==> src/rtl/adc_sample_conditioner.sv <==
// Block-averages 2^LOG2_AVG ADC samples, widens to 14 bits, applies Q8.8 gain and offset, saturates to DAC range.
// One result per block; output held until the downstream handshake, input blocked outside ACCUM.
module adc_sample_conditioner #(
  parameter int unsigned LOG2_AVG = 2,
  parameter int unsigned GAIN_Q8  = 256,
  parameter int          OFFSET   = 0
) (
  input  logic        clk,
  input  logic        rst,
  input  logic        clr,
  input  logic [11:0] s_axis_tdata,
  input  logic        s_axis_tvalid,
  output logic        s_axis_tready,
  output logic [13:0] m_axis_tdata,
  output logic        m_axis_tvalid,
  input  logic        m_axis_tready,
  output logic        sat_sticky
);

  typedef enum logic [1:0] {
    ST_ACCUM = 2'd0,
    ST_CALC  = 2'd1,
    ST_OUT   = 2'd2
  } state_t;

  localparam logic [4:0]         CNT_LAST = 5'((1 << LOG2_AVG) - 1);
  localparam logic [29:0]        GAIN_W   = 30'(GAIN_Q8 & 32'h0000_FFFF);
  localparam logic signed [23:0] OFF_S    = 24'(OFFSET);
  localparam logic signed [23:0] DAC_MAX  = 24'sd16383;

  state_t      state_q, state_d;
  logic [15:0] acc_q, acc_d;
  logic [4:0]  cnt_q, cnt_d;
  logic [11:0] mean_q, mean_d;
  logic [21:0] prod_q, prod_d;
  logic [13:0] tdata_q, tdata_d;
  logic        tvalid_q, tvalid_d;
  logic        sat_q, sat_d;

  logic               s_hs;
  logic [15:0]        sum;
  logic [29:0]        mult;
  logic signed [23:0] sum_s;
  logic               under, over;
  logic [13:0]        sat_val;

  // Input is refused during clr so a sample cannot be lost to the accumulator wipe.
  assign s_axis_tready = ~rst & ~clr & (state_q == ST_ACCUM);
  assign m_axis_tdata  = tdata_q;
  assign m_axis_tvalid = tvalid_q;
  assign sat_sticky    = sat_q;

  always_comb begin
    s_hs    = s_axis_tvalid & s_axis_tready;
    sum     = acc_q + {4'd0, s_axis_tdata};
    mult    = 30'({mean_q, 2'b00}) * GAIN_W;
    sum_s   = $signed({2'b00, prod_q}) + OFF_S;
    under   = sum_s[23];
    over    = !under && (sum_s > DAC_MAX);
    sat_val = under ? 14'd0 : (over ? 14'h3FFF : sum_s[13:0]);
  end

  always_comb begin
    state_d  = state_q;
    acc_d    = acc_q;
    cnt_d    = cnt_q;
    mean_d   = mean_q;
    prod_d   = prod_q;
    tdata_d  = tdata_q;
    tvalid_d = tvalid_q;
    sat_d    = sat_q;

    case (state_q)
      ST_ACCUM: begin
        if (clr) begin
          acc_d = 16'd0;
          cnt_d = 5'd0;
        end else if (s_hs) begin
          if (cnt_q == CNT_LAST) begin
            mean_d  = 12'(sum >> LOG2_AVG);
            acc_d   = 16'd0;
            cnt_d   = 5'd0;
            state_d = ST_CALC;
          end else begin
            acc_d = sum;
            cnt_d = cnt_q + 5'd1;
          end
        end
      end
      ST_CALC: begin
        prod_d  = 22'(mult >> 8);
        state_d = ST_OUT;
      end
      ST_OUT: begin
        // First OUT cycle loads the result; later cycles wait for the DAC.
        if (!tvalid_q) begin
          tdata_d  = sat_val;
          tvalid_d = 1'b1;
          if (under || over) sat_d = 1'b1;
        end else if (m_axis_tready) begin
          tvalid_d = 1'b0;
          state_d  = ST_ACCUM;
        end
      end
      default: state_d = ST_ACCUM;
    endcase

    if (clr) sat_d = 1'b0;
  end

  always_ff @(posedge clk or posedge rst) begin
    if (rst) begin
      state_q  <= ST_ACCUM;
      acc_q    <= 16'd0;
      cnt_q    <= 5'd0;
      mean_q   <= 12'd0;
      prod_q   <= 22'd0;
      tdata_q  <= 14'd0;
      tvalid_q <= 1'b0;
      sat_q    <= 1'b0;
    end else begin
      state_q  <= state_d;
      acc_q    <= acc_d;
      cnt_q    <= cnt_d;
      mean_q   <= mean_d;
      prod_q   <= prod_d;
      tdata_q  <= tdata_d;
      tvalid_q <= tvalid_d;
      sat_q    <= sat_d;
    end
  end

endmodule

==> config.mk <==
export PLATFORM = asap7
export DESIGN_NAME = adc_sample_conditioner
export DESIGN_NICKNAME = d
export VERILOG_FILES = /design/src/rtl/adc_sample_conditioner.sv
export SDC_FILE = /design/constraint.sdc
export NUM_CORES = 1
export LEC_CHECK = 0
export BUFFER_PORTS_ARGS = -buffer_cell BUFx2_ASAP7_75t_R
export CAP_MARGIN = 20
export CELL_PAD_IN_SITES_DETAIL_PLACEMENT = 0
export CELL_PAD_IN_SITES_GLOBAL_PLACEMENT = 1
export CORE_MARGIN = 0.5
export CORE_UTILIZATION = 40
export CORNER = TC
export DETAILED_ROUTE_END_ITERATION = 12
export PLACE_DENSITY = 0.77
export SKIP_LAST_GASP = 1
export SLEW_MARGIN = 20
export SYNTH_ARGS = -nofsm -noshare
export SYNTH_HDL_FRONTEND = slang
export SYNTH_SLANG_ARGS = --single-unit
==> constraint.sdc <==
# times in ps, capacitances in fF
create_clock -name clk -period 480 [get_ports clk]
set_clock_uncertainty 5 [all_clocks]
set_input_delay 24 -clock clk [delete_from_list [all_inputs] [get_ports clk]]
set_output_delay 24 -clock clk [all_outputs]
set_load 1 [all_outputs]
== After elaboration in Yosys (flattened, before gate mapping) ==
Index checks and enable logic that the tools add are counted.
Storage, ports and cells
  register bits after elaboration: 63
  input port bits: 17
  output and inout bits: 17
  logic and storage cells: 54
Cells by class
  add/subtract/negate cells: 2
  $lt $le $gt $ge: 1
  equal/unequal tests: 9
  muxes and demuxes: 19
  bitwise operators: 6
  reduce and logical (&&, ||, !) cells: 9
Operators with widths (number)
  $mux 16: 3
  $add 16x12->16: 1
  $mux 5: 3
  $gt 14x14->1 const B: 1
  $mux 14: 1
  $mux 2: 5
  $ne 2x2->1 const B: 5
  $mux 1: 6
  $pmux 2 s3: 1
  $reduce_bool 2->1: 3
  $add 5x1->5 const B: 1
  $eq 5x2->1 const B: 1
  $reduce_and 5->1: 1
  $reduce_and 2->1: 2
  $reduce_and 4->1: 1
  $and 1x1->1: 3
  $not 1->1: 3
  $reduce_and 3->1: 1
  $eq 2x1->1 const B: 1
  $eq 2x2->1 const B: 1
  $logic_not 2->1: 1
  $ne 2x1->1 const B: 1

== Depth between registers and ports, before layout ==
Gate-level depths: netlist of run 1.
  depth in word-level cells: 7
  depth in mapped cells: 10
  depth with buffers taken out: 10

== Least setup slack after synthesis of run 1 ==
Ideal clock, no wire load.
  path kind: input to register
  from: in rst
  to: reg acc_q[12]
  library setup time: 28.5 ps
  arrival time: 320.3 ps
  data required time: 446.5 ps
  setup slack: 126.2 ps
  cell stages on the path: 7
  buffers on the path: 1
  path through: INVx2 > AND5x2 > NOR2x2 > OR2x2 > BUFx3 > OR3x1 > OAI21x1
On the way
  longest elaborated chain between the ends: 6
RTL lines
  from (decl): line 9  | input logic rst,
  $not 1->1: line 48  | assign s_axis_tready = ~rst & ~clr & (state_q == ST_ACCUM);
  $and 1x1->1 (2 in series): line 48
  $and 1x1->1: line 54  | s_hs = s_axis_tvalid & s_axis_tready;
  $reduce_bool 2->1 (no source line)
  $reduce_and 2->1 (no source line)
  to (signal assigned): line 114  | acc_q <= 16'd0;
  to (signal assigned): line 123  | acc_q <= acc_d;
  to (decl): line 32  | logic [15:0] acc_q, acc_d;
Every way passes these cells.
A chain may end at the register's enable or synchronous reset.

== Worst setup path after layout of run 1 ==
  from: reg acc_q[0]
  to: reg acc_q[10]
On the way
  longest elaborated chain between the ends: 4
RTL lines
  $add 16x12->16: line 55  | sum = acc_q + {4'd0, s_axis_tdata};
  $mux 16: line 79  | if (cnt_q == CNT_LAST) begin
  $mux 16: line 78  | end else if (s_hs) begin
  $mux 16: line 75  | if (clr) begin
Every way passes these cells. The select of a mux whose other input is x is not followed.

==> results of run 1 <==
## routing by layer
metal  vias up  share of wire, %  wire, um  track usage, %
M1        1274                 -         -               -
M5           0               2.8        22            2.80
M3         119                48       378            13.4
M6           0                 0         0               0
M7           -                 0         0               0
M2        1775                43       342            17.1
M4          24               5.8        46            1.97
## area by class of cell
type	count	share of cell area, %
Tie cell	61	4.47
Inverter	37	2.88
Tap cell	82	4.00
Clock buffer	12	2.56
Multi-Input combinational cell	227	43.1
Timing Repair Buffer	40	4.93
Clock inverter	4	0.586
Sequential cell	59	37.5
## path summary, 6_finish.rpt
path / to / from
max: acc_q[10]$_DFFE_PP0P_ / acc_q[0]$_DFFE_PP0P_
min: acc_q[0]$_DFFE_PP0P_ / s_axis_tdata[0]
max reg2reg: acc_q[10]$_DFFE_PP0P_ / acc_q[0]$_DFFE_PP0P_
min reg2reg: prod_q[4]$_DFFE_PP0P_ / prod_q[4]$_DFFE_PP0P_
max in group asynchronous: acc_q[4]$_DFFE_PP0P_ / rst
min in group asynchronous: m_axis_tdata[11]$_DFFE_PP0P_ / rst
## where the power goes
group	internal (W)	total [W]	leakage, nW	switching, W
clock	0.0000636	0.000122	2.40	0.0000583
sequential	0.000148	0.000168	9.60	0.0000194
combinational	0.000123	0.000232	29.9	0.000110
## per-stage QoR
stage	power (W)	utilization (%)
finish	0.000522	48.0
global route	0.000544	48.0
CTS	0.000525	48.0
detailed placement	0.000403	46.1
global placement	0.000402	46.1
floorplan	0.000366	-
## synthesized netlist by cell type, drive strengths merged, types with 10 or more instances
| library cell | n |
|---|---|
| AND2 | 23 |
| BUF | 12 |
| AND3 | 25 |
| AO21 | 18 |
| OR2 | 10 |
| OA21 | 22 |
| NOR2 | 13 |
| DFFASRHQN | 59 |
| NAND2 | 18 |
| AOI21 | 17 |
| INV | 37 |
| XNOR2 | 24 |
## flip-flops by register name (all words and copies together), names as in the netlist
name           count
acc_q             14
m_axis_tdata      12
mean_q            12
prod_q            12
cnt_q              5
state_q            2
m_axis_tvalid      1
sat_sticky         1
## worst max-delay path: stages, from the launching register on
cell,delay (ps)
DFFASRHQNx1,60
INVx1,16
AND2x2,25
FAx1,28
INVx1,16
MAJx2,30
MAJx2,34
AO21x1,32
AO221x1,34
XOR2x2,36
AO22x1,22
## cells by family (layout without fill, tap and decap cells)
logic type               Yosys count  in the layout  synth area share (%)
buffers and inverters             49             93                  5.19
XOR/XNOR                          27             27                  8.58
adder cells (fa/ha/maj)            3              3                 0.918
flip-flops                        59             59                  44.0
other                              2             61                 0.172
AO/OA/AOI/OAI                     97             97                  23.0
AND/OR/NAND/NOR                  100            100                  18.1
==> metrics.md, run 1 <==
| Metric | Value |
|---|---|
| Max Fanout on Critical Path | `4` |
| Final ANT Viol Nets | `0` |
| Fillers | `657` |
| Synthesis warning total | `1` |
| I/O pin cnt | `34` |
| Number of diodes | `0` |
| Post-cts sizing count | `0` |
| Area post-placement | `approximately 57 um^2` |
| Area Overhead vs Synth | `17.5%` |
| Asr flop ratio synth | `100%` |
| FF-to-FF setup slack | `about 120 ps` |
| Unrepaired setup endpoints after global routing | `false` |
| Critical path endpoint category | `register` |
| Status | `completed` |
| CP arrival | `a little under 400 ps` |
| GR Util All Layers | `7.10%` |
| Slew of the pin with the lowest slew margin | `slightly below 200 ps` |
| Pre-antenna DRT Iters | `3` |
| Core ar. | `124 um^2` |
| Clock root buffer | `BUFx4` |
| Setup_tns | `0 ps` |
| Ranking of synthesized cells by area | `DFFASRHQNx1 (44%), XNOR2x2 (6.9%), OA21x2 (4.4%)` |
| Die X | `12.3 um` |
| Fin nets | `453` |
| Crit path launch type | `register` |
| Footprint of the multi-input gates | `25.7 um^2` |
| Die area | `151 um^2` |
| Hold path cells | `4` |
| Top cell type's share of synthesized area | `44.0%` |
| Syn Std Cell Area | `50.8 um^2` |
| WL final | `790 um` |
| Vias | `~3,200` |
| CP required | `520 ps` |
| GPL Wtd Cong | `0.522` |
| Largest net degree at the start of global routing | `61` |
| Final Slew Violations | `0` |
| Max cap viols | `0` |
| Final Cell Area | `59.7 um^2` |
| Pre-CTS WS | `around 130 ps` |
| Clock Tree Buf Depth | `2` |
| Synth area leader | `DFFASRHQNx1` |
| WL/cell | `1.51 um` |
| Hold slack | `5.23 ps` |
| Postcts setup bufs | `0` |
| Final hold violations | `0` |
| Post-route insts no fill | `522` |
| Die Y | `12.3 um` |
| Number of global-route vias before repair | `2,924` |
| Fin crit share | `74.3%` |
| Post-synthesis instance total | `between 300 and 400` |
| Initial DRC count | `between 40 and 50` |
| Grt total ovfl | `0` |
| Min Tclk post-route | `around 360 ps` |
| P per Cell Area | `between 8000 and 9000 mW/mm^2` |
| Min-Delay Path Class | `input pin to register` |
| Maximum vdd drop | `3960 uV` |
| Leak | `41.9 nW` |
| Vias per inst | `6.11` |
| Clock sink total | `59` |
| Starting Density | `40.9%` |
| Worst setup margin | `124 ps` |
| Syn Area/Cell | `0.151 um^2` |
| Clock buffer count from CTS | `9` |
| Register area | `22.4 um^2` |
| Post-DP HPWL | `approximately 600 um` |
| Crit path kind | `register to register` |
| Clk pin slew, worst setup/hold paths | `around 22 ps` |
| Hold buffers post-CTS | `7` |
| CTS H-tree lvls | `3` |
| First-pass GRT wire length | `1350 um` |
| Post-synthesis register bit count | `59` |
| Register area share after synthesis | `44.0%` |
| Residual DRC | `0` |
| Worst skew pair latency | `62 ps` |
| CTS tree | `done` |
| F_max | `between 2000 and 3000 MHz` |
| PortBufs | `31` |
| FP Rows | `41` |
| Relative slew slack | `39.0%` |
| Share of cells above drive strength 1 | `between 30% and 40%` |
| Yosys cell types | `42` |
| Most used flip-flop cell after synthesis | `DFFASRHQNx1` |
| # setup viols final | `0` |
| Post-Place Cells | `499` |
| Reg2reg path depth | `10` |
| Commonest non-fill, non-tap cells in the layout | `DFFASRHQNx1 (59), TIEHIx1 (59), BUFx2 (38)` |
Power figures use the tool's default switching activity.
==> run 2, diff against run 1 <==
PLACE_DENSITY = 0.8   (was 0.77)
clock period = 320 ps   (was 480 ps; I/O delays follow)
==> metrics.md, run 2 (synthesis results as in run 1) <==
| Metric | Value |
|---|---|
| Status | `finished, violations left` |
| Violated checks | `negative hold slack, negative setup slack` |
| Critical path's top delay family | `compound AO/OA/AOI/OAI gates` |
| Vias per inst | `6.09 (-0.47%)` |
| PortBufs | `31 (unchanged)` |
| Commonest non-fill, non-tap cells in the layout | `DFFASRHQNx1 (59), TIEHIx1 (59), BUFx2 (41)` |
| Area Overhead vs Synth | `21.2%` |
| Hold slack | `-2.15 ps (-7.38 ps)` |
| Share of cells above drive strength 1 | `39.4% (+3.3 points)` |
| Starting Density | `40.9% (unchanged)` |
| I/O pin cnt | `34 (unchanged)` |
| Post-DP HPWL | `620 um (+3.8%)` |
| Final Slew Violations | `0 (unchanged)` |
| Fin crit share | `103% (+29 points)` |
| Pre-CTS WS | `-23.6 ps (-150 ps)` |
| Clock buffer count from CTS | `9 (unchanged)` |
| Min Tclk post-route | `331 ps (-25.4 ps)` |
| F_max | `3020 MHz (+7.7%)` |
| Slew of the pin with the lowest slew margin | `190 ps (-4.75 ps)` |
| Number of global-route vias before repair | `3,015 (+3.1%)` |
| Clock root buffer | `BUFx4` |
| Critical path cell sequence | `INVx1, AND2x2, FAx1, INVx1, MAJx2, MAJx2, AO21x1, AO221x1, XOR2x2, AO22x1` |
| Worst stage delay on the critical path | `61 ps (about the same)` |
| M3 routed WL | `398 um (+5.3%)` |
| GPL Wtd Cong | `0.507 (-2.8%)` |
| Largest net degree at the start of global routing | `61 (unchanged)` |
| Fin nets | `477 (+5.3%)` |
| Initial DRC count | `53 (+15%)` |
| CTS H-tree lvls | `3 (unchanged)` |
| M4 WL | `63 um (+37%)` |
| Final hold violations | `1 (+1)` |
| Clock sink total | `59 (unchanged)` |
| Max cap viols | `0 (unchanged)` |
| Critical path endpoint category | `register` |
| Grt total ovfl | `0 (unchanged)` |
| Clock Tree Buf Depth | `2 (unchanged)` |
| # setup viols final | `4 (+4)` |
| Pre-antenna DRT Iters | `2 (-1)` |
| M2 Wirelength | `349 um (+2.0%)` |
| Power, Total | `0.000790 W (+51%)` |
| Biggest register | `acc_q` |
| Number of diodes | `0 (unchanged)` |
| Max FFs per register | `14 (unchanged)` |
| P per Cell Area | `12,800 mW/mm^2 (+47%)` |
| Worst skew pair latency | `62 ps (about the same)` |
| Setup_tns | `-21.8 ps (-21.8 ps)` |
| First-pass GRT wire length | `1400 um (+3.6%)` |
| WL final | `831 um (+5.2%)` |
| Crit path launch type | `register` |
| Unrepaired setup endpoints after global routing | `true` |
| Final ANT Viol Nets | `0 (unchanged)` |
| Slowest-stage cell, CP | `DFFASRHQNx1` |
| Die area | `151 um^2 (unchanged)` |
| Die X | `12.3 um (unchanged)` |
| Vias | `3,323 (+4.1%)` |
| Maximum vdd drop | `6380 uV (+61%)` |
| Relative slew slack | `40.5% (+1.5 points)` |
| Core ar. | `124 um^2 (unchanged)` |
| CTS tree | `done` |
| GR Util All Layers | `7.34% (+0.24 points)` |
| Residual DRC | `0 (unchanged)` |
| FP Rows | `41 (unchanged)` |
| Crit path buf inv count | `2 (unchanged)` |
| Die Y | `12.3 um (unchanged)` |
| Min-Delay Path Class | `input pin to async pin` |
| Clk pin slew, worst setup/hold paths | `22 ps (about the same)` |
| Leak | `45.0 nW (+7.3%)` |
| CP arrival | `371 ps (-25 ps)` |
| WL/cell | `1.52 um (+0.57%)` |
| Crit path kind | `register to register` |
| CP required | `360 ps (-159 ps)` |
| Max Fanout on Critical Path | `3 (-1)` |
| Worst setup margin | `-11.0 ps (-135 ps)` |
## run 2: timing repair
action / 4_1_cts / 5_1_grt
gates resized for setup: 1 / 0
setup buffers: 2 / 3
pin swaps: 12 / 11
endpoints found under the hold margin: 6 / 0
setup endpoints to repair: 7 / 14
hold buffers: 9 / 0
## run 2: report_power, final
group	total [W]	internal, W	leakage [nW]	switching, W
clock	0.000162	0.0000740	1.96	0.0000883
combinational	0.000378	0.000206	33.4	0.000173
sequential	0.000249	0.000222	9.60	0.0000271
## run 2: path summary, 6_finish.rpt
| path | startpoint | endpoint | slack (ps) | cells past startpoint |
|---|---|---|---|---|
| min reg2reg | prod_q[10]$_DFFE_PP0P_ | prod_q[10]$_DFFE_PP0P_ | 54 | 1 |
| max | acc_q[0]$_DFFE_PP0P_ | acc_q[10]$_DFFE_PP0P_ | -11 | 10 |
| max in group asynchronous | rst | mean_q[10]$_DFFE_PP0P_ | 259 | 3 |
| max reg2reg | acc_q[0]$_DFFE_PP0P_ | acc_q[10]$_DFFE_PP0P_ | -11 | 10 |
| min | rst | m_axis_tvalid$_DFFE_PP0P_ | -2 | 3 |
| min in group clk | s_axis_tdata[4] | acc_q[4]$_DFFE_PP0P_ | 6 | 4 |
## run 2: layout make-up
class	count	area, um^2
tie	61	2.67
inverter	37	1.74
sequential	59	22.4
tap	82	2.39
fill	665	62.7
clock inverter	5	0.437
multi-input combinational	227	25.7
timing repair buffer	64	5.07
clock buffer	11	1.20
## run 2: layer usage
| layer | vias to the layer above | part of all wire (%) | global-route usage, % |
|---|---|---|---|
| M7 | - | 0 | 0 |
| M6 | 0 | 0 | 0 |
| M5 | 0 | 2.3 | 2.30 |
| M4 | 22 | 7.6 | 2.45 |
| M3 | 125 | 48 | 13.7 |
| M2 | 1854 | 42 | 18.0 |
| M1 | 1322 | - | - |
## run 2: stage by stage
step	utilization [%]	instance area, um^2	cells
5_1_grt	49.5	61.6	546
4_1_cts	49.4	61.4	544
2_1_floorplan	-	53.4	396
3_5_place_dp	47.4	59.0	518
6_report	49.5	61.6	546
3_3_place_gp	47.4	59.0	518
## run 2: worst min-delay path, delay by kind of cell
family                 cells  cell delay, ps
buffers and inverters      3              90
